--- src/rtl/consmax_pkg.sv ---
// ConSmax shared helpers: FP field extraction, bias,
// integer saturation limits and LUT table-select bit.
package consmax_pkg;

  function automatic logic fp_sgn(input logic [31:0] w, input int db);
    return w[db-1];
  endfunction

  function automatic logic [31:0] fp_exp(input logic [31:0] w,
                                        input int mb, input int eb);
    return (w >> mb) & ((32'd1 << eb) - 32'd1);
  endfunction

  function automatic logic [31:0] fp_man(input logic [31:0] w, input int mb);
    return w & ((32'd1 << mb) - 32'd1);
  endfunction

  function automatic int fp_bias(input int eb);
    return (1 << (eb - 1)) - 1;
  endfunction

  function automatic int sat_pos(input int ib);
    return (1 << (ib - 1)) - 1;
  endfunction

  function automatic int sat_neg(input int ib);
    return 1 << (ib - 1);
  endfunction

  // waddr bit choosing the high (1) or low (0) table
  function automatic int lut_sel(input int la);
    return la;
  endfunction

endpackage

--- src/rtl/consmax_lane.sv ---
// One ConSmax lane: fp2int, split exp LUT lookup, fmul.
// All data stages share the global enable from the top.
module consmax_lane
  import consmax_pkg::*;
#(
  parameter int EXP_BIT   = 8,
  parameter int MAT_BIT   = 7,
  parameter int DATA_BIT  = EXP_BIT + MAT_BIT + 1,
  parameter int INT_BIT   = 8,
  parameter int LUT_ADDR  = INT_BIT / 2,
  parameter int CDATA_BIT = 8
) (
  input  logic                 clk,
  input  logic                 rstn,
  input  logic                 en_i,
  input  logic [CDATA_BIT-1:0] shift_i,
  input  logic [DATA_BIT-1:0]  din_i,
  input  logic                 we_i,
  input  logic [LUT_ADDR:0]    waddr_i,
  input  logic [DATA_BIT-1:0]  wdata_i,
  output logic [DATA_BIT-1:0]  dout_o
);
  localparam int MW   = INT_BIT + MAT_BIT + 2;
  localparam int EW   = EXP_BIT + 2;
  localparam int PW   = 2 * MAT_BIT + 2;
  localparam int BIAS = fp_bias(EXP_BIT);
  localparam int SEL  = lut_sel(LUT_ADDR);

  logic [DATA_BIT-1:0] d0_q, hi_q, lo_q, dout_q;
  logic [INT_BIT-1:0]  int_q, int_d;
  logic [DATA_BIT-1:0] hi_mem [2**LUT_ADDR];
  logic [DATA_BIT-1:0] lo_mem [2**LUT_ADDR];

  logic               sg;
  logic [EXP_BIT-1:0] ex;
  logic [MAT_BIT:0]   m;
  logic [MW-1:0]      mag, r, lim;
  int                 sh;

  always_comb begin
    sg  = fp_sgn(32'(d0_q), DATA_BIT);
    ex  = EXP_BIT'(fp_exp(32'(d0_q), MAT_BIT, EXP_BIT));
    m   = {1'b1, MAT_BIT'(fp_man(32'(d0_q), MAT_BIT))};
    sh  = int'(ex) - BIAS + int'(shift_i) - MAT_BIT;
    r   = '0;
    mag = '0;
    if (sh >= INT_BIT) begin
      mag = MW'(1) << INT_BIT;
    end else if (sh >= 0) begin
      mag = MW'(m) << sh;
    end else if (-sh <= MAT_BIT + 1) begin
      // keep the last dropped bit in r[0] for half-up rounding
      r   = MW'(m) >> (-sh - 1);
      mag = (r >> 1) + MW'(r[0]);
    end
    lim = sg ? MW'(sat_neg(INT_BIT)) : MW'(sat_pos(INT_BIT));
    if (&ex) mag = lim;
    if (mag > lim) mag = lim;
    if (ex == '0) mag = '0;
    int_d = sg ? INT_BIT'(MW'(0) - mag) : INT_BIT'(mag);
  end

  logic                so, cy;
  logic [EXP_BIT-1:0]  ea, eb;
  logic [PW-1:0]       p;
  logic [MAT_BIT-1:0]  mo;
  logic [EW-1:0]       es;
  logic [DATA_BIT-1:0] prod;

  always_comb begin
    so = fp_sgn(32'(hi_q), DATA_BIT) ^ fp_sgn(32'(lo_q), DATA_BIT);
    ea = EXP_BIT'(fp_exp(32'(hi_q), MAT_BIT, EXP_BIT));
    eb = EXP_BIT'(fp_exp(32'(lo_q), MAT_BIT, EXP_BIT));
    p  = PW'({1'b1, MAT_BIT'(fp_man(32'(hi_q), MAT_BIT))})
       * PW'({1'b1, MAT_BIT'(fp_man(32'(lo_q), MAT_BIT))});
    cy = p[PW-1];
    mo = cy ? MAT_BIT'(p >> (MAT_BIT + 1)) : MAT_BIT'(p >> MAT_BIT);
    es = EW'(ea) + EW'(eb) - EW'(BIAS) + EW'(cy);
    if (ea == '0 || eb == '0 || es[EW-1] || es == '0) begin
      prod = {so, (DATA_BIT-1)'(0)};
    end else if (es >= EW'((1 << EXP_BIT) - 1)) begin
      prod = {so, {EXP_BIT{1'b1}}, MAT_BIT'(0)};
    end else begin
      prod = {so, es[EXP_BIT-1:0], mo};
    end
  end

  always_ff @(posedge clk or negedge rstn) begin
    if (!rstn) begin
      d0_q   <= '0;
      int_q  <= '0;
      hi_q   <= '0;
      lo_q   <= '0;
      dout_q <= '0;
    end else if (en_i) begin
      d0_q   <= din_i;
      int_q  <= int_d;
      hi_q   <= hi_mem[int_q[INT_BIT-1:LUT_ADDR]];
      lo_q   <= lo_mem[int_q[LUT_ADDR-1:0]];
      dout_q <= prod;
    end
  end

  // table storage is deliberately not reset
  always_ff @(posedge clk) begin
    if (we_i && waddr_i[SEL]) hi_mem[waddr_i[LUT_ADDR-1:0]] <= wdata_i;
    if (we_i && !waddr_i[SEL]) lo_mem[waddr_i[LUT_ADDR-1:0]] <= wdata_i;
  end

  assign dout_o = dout_q;

endmodule

--- src/rtl/consmax_vec.sv ---
// Multi-lane ConSmax exponent unit: handshake, stage valid
// chain, LUT write arbitration and per-lane datapaths.
module consmax_vec
  import consmax_pkg::*;
#(
  parameter int LANES     = 4,
  parameter int EXP_BIT   = 8,
  parameter int MAT_BIT   = 7,
  parameter int DATA_BIT  = EXP_BIT + MAT_BIT + 1,
  parameter int INT_BIT   = 8,
  parameter int LUT_ADDR  = INT_BIT / 2,
  parameter int CDATA_BIT = 8
) (
  input  logic                      clk,
  input  logic                      rstn,
  input  logic [CDATA_BIT-1:0]      cfg_shift,
  input  logic                      lut_wen,
  input  logic [LUT_ADDR:0]         lut_waddr,
  input  logic [DATA_BIT-1:0]       lut_wdata,
  output logic                      lut_wready,
  input  logic [LANES*DATA_BIT-1:0] idata,
  input  logic                      idata_valid,
  output logic                      idata_ready,
  output logic [LANES*DATA_BIT-1:0] odata,
  output logic                      odata_valid,
  input  logic                      odata_ready
);
  logic [3:0]           v_q, v_d;
  logic [CDATA_BIT-1:0] shift_q;
  logic                 adv, acc, we;

  assign adv         = ~v_q[3] | odata_ready;
  assign lut_wready  = ~|v_q;
  assign idata_ready = adv & ~lut_wen;
  assign acc         = idata_valid & idata_ready;
  assign we          = lut_wen & lut_wready;
  assign odata_valid = v_q[3];
  assign v_d         = {v_q[2:0], acc};

  always_ff @(posedge clk or negedge rstn) begin
    if (!rstn) begin
      v_q     <= '0;
      shift_q <= '0;
    end else if (adv) begin
      v_q <= v_d;
      if (acc) shift_q <= cfg_shift;
    end
  end

  for (genvar i = 0; i < LANES; i++) begin : g_lane
    consmax_lane #(
      .EXP_BIT  (EXP_BIT),
      .MAT_BIT  (MAT_BIT),
      .DATA_BIT (DATA_BIT),
      .INT_BIT  (INT_BIT),
      .LUT_ADDR (LUT_ADDR),
      .CDATA_BIT(CDATA_BIT)
    ) u_lane (
      .clk    (clk),
      .rstn   (rstn),
      .en_i   (adv),
      .shift_i(shift_q),
      .din_i  (idata[i*DATA_BIT +: DATA_BIT]),
      .we_i   (we),
      .waddr_i(lut_waddr),
      .wdata_i(lut_wdata),
      .dout_o (odata[i*DATA_BIT +: DATA_BIT])
    );
  end

endmodule

--- config.mk ---
export PLATFORM = asap7
export DESIGN_NAME = consmax_vec
export DESIGN_NICKNAME = d
export VERILOG_FILES = /design/src/rtl/consmax_pkg.sv /design/src/rtl/consmax_lane.sv /design/src/rtl/consmax_vec.sv
export SDC_FILE = /design/constraint.sdc
export NUM_CORES = 2
export LEC_CHECK = 0
export BUFFER_PORTS_ARGS = -buffer_cell BUFx3_ASAP7_75t_R
export CAP_MARGIN = 25
export CORE_MARGIN = 1
export CORE_UTILIZATION = 39
export CORNER = BC
export CTS_CLUSTER_DIAMETER = 5
export DETAILED_ROUTE_END_ITERATION = 10
export GPL_ROUTABILITY_DRIVEN = 0
export PLACE_DENSITY = 0.56
export RECOVER_POWER = 25
export SYNTH_ARGS = -nofsm -noshare
export SYNTH_HDL_FRONTEND = slang
export SYNTH_SLANG_ARGS = --single-unit
--- constraint.sdc ---
# times in ps, capacitances in fF
create_clock -name clk -period 2090 [get_ports clk]
set_input_delay 418 -clock clk [delete_from_list [all_inputs] [get_ports clk]]
set_output_delay 418 -clock clk [all_outputs]
set_load 0.5 [all_outputs]
* Word-level counts from Yosys, hierarchy flattened *
Memories as Yosys holds them, arrays and structs flattened. A register that Yosys moved wholly into a read port is not among the register bits.
Index checks and enable logic that the tools add are counted.

storage, ports and cells
  bits in registers = 172
  bits in writable memories = 2048
  input port bits = 98
  output and inout bits = 67
  logic and storage cells = 198
  memories = 8

memories
  memory                   depth  bits a word  rd ports  clocked after memory_dff  write ports  line                text
  g_lane[0].u_lane.hi_mem  16     16           1         1                         1            consmax_lane.sv:31  logic [DATA_BIT-1:0] hi_mem [2**LUT_ADDR];
  g_lane[0].u_lane.lo_mem  16     16           1         1                         1            consmax_lane.sv:32  logic [DATA_BIT-1:0] lo_mem [2**LUT_ADDR];
  g_lane[1].u_lane.hi_mem  16     16           1         1                         1            consmax_lane.sv:31
  g_lane[1].u_lane.lo_mem  16     16           1         1                         1            consmax_lane.sv:32
  g_lane[2].u_lane.hi_mem  16     16           1         1                         1            consmax_lane.sv:31
  g_lane[2].u_lane.lo_mem  16     16           1         1                         1            consmax_lane.sv:32
  +2 memories              -      -            -         -                         -            -

cells by class
  add/sub/neg operators = 40
  multiply operators = 4
  order comparisons = 20
  shift operators = 8
  muxes and demuxes = 48
  bitwise logic cells = 10
  reduce and logical (&&, ||, !) cells = 46

operators by type and width
  kind                                                                count
  2-to-1 mux 17 bit                                                   16
  adder 32 x 9 -> 32 bit                                              4
  greater-or-equal comparator 32 x 1 -> 1 bit, second input constant  4
  greater-or-equal comparator 32 x 5 -> 1 bit, second input constant  4
  less-or-equal comparator 32 x 5 -> 1 bit, second input constant     4
  2-to-1 mux 8 bit                                                    16
  negation 32 bit                                                     4
  << shifter 8 x 32 -> 17 bit                                         4
  right shift 8 x 32 -> 17 bit                                        4
  subtractor 32 x 2 -> 32 bit, second input constant                  4
  subtractor 32 x 4 -> 32 bit, second input constant                  4
  2-to-1 mux 15 bit                                                   8
  zero test 8 bit                                                     12
  adder 16 x 1 -> 17 bit                                              4
  greater-than comparator 17 x 8 -> 1 bit                             4
  multiplier 8 x 8 -> 16 bit                                          4
  adder 10 x 1 -> 10 bit                                              4
  greater-or-equal comparator 10 x 8 -> 1 bit, second input constant  4
  zero test 10 bit                                                    4
  subtractor 10 x 7 -> 10 bit, second input constant                  4
  adder 8 x 8 -> 9 bit                                                4
  subtractor 8 x 7 -> 9 bit, second input constant                    4
  AND reduction 8 bit                                                 4
  subtractor 1 x 8 -> 8 bit, first input constant                     4
  other kinds (11)                                                    44

* Logic depth before layout (Yosys ltp) *
  depth after elaboration = 16
  depth in mapped cells = 31
  gate-level depth less buffers = 28

* Hierarchy *
From an unflattened synthesis, not the netlist that was laid out.

unflattened totals
  cells, all modules = 15187
  area total of the unflattened synthesis = 1873.545 µm²

by module, submodules not included
  module                               times used  cells each  area an instance (µm²)  seq. area each (µm²)
  consmax_lane (g_lane[1].u_lane ...)  2           3804        469.768                 176.593
  consmax_lane (g_lane[0].u_lane)      1           3801        465.918                 176.593
  consmax_lane (g_lane[3].u_lane)      1           3723        459.605                 176.593
  consmax_vec                          1           55          8.486                   4.549

* Worst setup path after synthesis *
Ideal clock, no wire load.

  path kind = input to output
  start = input port odata_ready
  end = output port idata_ready
  arrival = 442.9 ps
  data required time = 1672.0 ps
  path slack = 1229.1 ps
  stages = 2
  buffers on the path = 0
  cell sequence = NOR2x1 -> NOR2x1

on the way
  longest elaborated chain between the ends = 2

RTL lines
  what              line               text
  from (decl)       consmax_vec.sv:26  input logic odata_ready
  bitwise OR 1 bit  consmax_vec.sv:32  assign adv = ~v_q[3] | odata_ready;
  AND 1 bit         consmax_vec.sv:34  assign idata_ready = adv & ~lut_wen;
  to (decl)         consmax_vec.sv:23  output logic idata_ready,

Every way passes these cells.

* Worst setup path after layout *
Ends and elaborated chain as after synthesis.

==> flow_metrics.env <==
export IMPL_htreeDepth=4
export IMPL_startpoint_type="primary input"
export IMPL_arrival_ps=525
export IMPL_endpoint_kind="output pin"
export IMPL_route_detailed_drc=0
export IMPL_final_common_cell="OA211x2"
export IMPL_yosysWarnings=1
export IMPL_cts_buffers=162
export IMPL_cts_setup_buffers=0
export IMPL_synth_area_per_cell_um2=0.1147
export IMPL_die_area_um2=2854
export IMPL_vias=82180
export IMPL_yosysUniqueCellTypes=55
export IMPL_worst_ep_required_time_ps=1672
export IMPL_fin_nets=8996
export IMPL_syn_area_um2=1031
export IMPL_dieHeight_um=53.43
export IMPL_slew_violations=380
export IMPL_cts_path_max_buffers=4
export IMPL_io_pins=165
export IMPL_clk_pin_slew_ps=9
export IMPL_max_slew_margin_pct=-35.68
export IMPL_final_antenna_net_count=0
export IMPL_grt_max_degree=129
export IMPL_drv_cap=2
export IMPL_drive_gt1_share_pct=29.17
export IMPL_finClkSkew_ps=12.38
export IMPL_routed_wl_mm=31.27
export IMPL_grt_pass1_wl_mm=44.02
export IMPL_placementRows=190
export IMPL_holdBufCountCts=0
export IMPL_synthCells=8989
export IMPL_port_buffers=164
export IMPL_cts_root_buffer="BUFx16f"
export IMPL_setup_violations=0
export IMPL_via_per_inst=8.724
export IMPL_dp_final_hpwl_mm=20.10
export IMPL_rsz0062_at_grt="no"
export IMPL_final_cell_mix="1093 x OA211x2, 1078 x NAND2x1, 937 x AO21x1"
export IMPL_fp_coreArea_um2=2634
export IMPL_hold_path_class="flip-flop to flip-flop"
export IMPL_cts_tree="done"
export IMPL_async_flop_share_pct=36.95
export IMPL_first_global_vias=69940
export IMPL_seq_area_frac_synth_pct=25.50
export IMPL_cts_sinks=812
export IMPL_post_drt_wl_per_cell_um=3.320
export IMPL_dr_pass1_iters=5
export IMPL_path_max_fanout=40
export IMPL_drtIter0Drc=2094
export IMPL_period_minus_slack_ps=943.2
export IMPL_n_antenna_cell=0
export IMPL_worstSetupPathType="primary input to output pin"
export IMPL_synth_seq_cells=812
export IMPL_grt_overflow_total=0
export IMPL_synthToLayoutAreaGrowth_pct=6.913
export IMPL_max_freq_ghz=1.060
export IMPL_finalHoldViolCount=0
export IMPL_start_util_pct=39.15
export IMPL_tns_ps=0
export IMPL_clock_latency_ps=100
export IMPL_worst_slew_pin_slew_ps=434.2
export IMPL_status="finished with violations"
export IMPL_post_cts_resized=0
export IMPL_synth_ff_type="DFFHQNx1"
export IMPL_grt_usage_pct=12.61
export IMPL_die_w_um=53.43
export IMPL_violations="max-capacitance violations, max-slew violations"
export IMPL_min_period_over_period_pct=45.13
metrics by stage:
stage | worst slack [ps] | utilization [%] | cells | area (um2) | hold slack (ps)
2_1_floorplan | 1229 | - | 9288 | 1044 | 37.26
3_3_place_gp | 1162 | 38.42 | 9125 | 1012 | 38.51
3_5_place_dp | 1165 | 38.48 | 9132 | 1014 | 38.72
4_1_cts | 1164 | 41.84 | 9416 | 1102 | 37.89
5_1_grt | 1143 | 41.86 | 9420 | 1103 | 39.19
6_report | 1147 | 41.86 | 9420 | 1103 | 37.50
per-layer routing:
layer / global-route usage (%) / wire, um
M2: 28.59 / 11200
M3: 25.98 / 15240
M4: 3.683 / 3590
M5: 3.083 / 1207
M6: 0.1336 / 35
M7: 0 / 0
critical path: stages:
cell and delay [ps]:
BUFx2 14, NOR2x2 6, BUFx2 43, NOR2x1 23, BUFx3 18
registers in the layout (all words and copies together) (netlist names):
| register | count |
|---|---|
| g_lane.u_lane.d0_q | 64 |
| g_lane.u_lane.dout_o | 64 |
| g_lane.u_lane.hi_mem | 256 |
| g_lane.u_lane.hi_q | 64 |
| g_lane.u_lane.int_q | 32 |
| g_lane.u_lane.lo_mem | 256 |
| g_lane.u_lane.lo_q | 64 |
| shift_q | 8 |
| v_q | 4 |
layout make-up:
class	count	area (um2)
clock buffers	219	80.76
clock inverters	65	7.800
fillers	13090	1532
inverters	772	33.91
multi-input cells	6408	661.1
flip-flops and latches	812	263.0
well taps	572	16.68
tie cells	300	13.12
repair buffers	272	26.23
synthesized netlist by cell type (9+ instances only):
cell,count,area [um2]
OR5x1,21,2.449
NAND3x1,16,2.566
OR3x1,650,56.86
INVx1,770,33.68
OR4x1,36,3.674
XOR2x2,69,11.07
AND4x1,51,5.205
OAI22x1,43,6.269
AND2x2,177,15.48
AO221x1,20,2.916
AO21x1,937,81.97
BUFx6f,9,1.312
OAI21x1,52,6.065
AND3x1,277,24.23
XNOR2x2,182,29.19
AO22x1,14,1.837
NOR2x1,836,73.13
AOI21x1,57,6.648
OA211x2,1093,127.5
NOR3x1,22,3.528
AND5x1,29,3.383
BUFx2,978,71.30
NAND2x1,1078,94.30
AO31x2,15,3.499
DFFHQNx1,512,149.3
DFFASRHQNx1,300,113.7
MAJx2,45,5.905
AO32x1,28,3.266
OR2x2,137,11.98
AOI22x1,17,2.479
AOI211x1,27,4.724
OA21x2,243,24.80
OA31x2,12,2.624
FAx1,170,34.70
cells by family after synthesis:
group	synth area share (%)
xor+xnor	4.022
flops	25.50
other cells	0.004241
buf+inv	10.40
simple gates	28.97
compound gates	27.17
fa+ha+maj	3.937
path summary, 6_finish.rpt:
kind	from	end	slack, ps	cells past startpoint
setup / recovery	odata_ready	idata_ready	1147	5
hold / removal	v_q[2]	v_q[3]	38	1
setup reg to reg	g_lane[2].u_lane.lo_q[5]	g_lane[2].u_lane.dout_o[3]	1237	24
hold reg to reg	v_q[2]	v_q[3]	38	1
max in group asynchronous	rstn	g_lane[2].u_lane.lo_q[1]	1431	2
min in group asynchronous	rstn	g_lane[2].u_lane.d0_q[10]	355	1
Power is left out: the tool's default activity adds up to more than one toggle a clock period on the data nets, which glitch-free logic cannot reach.
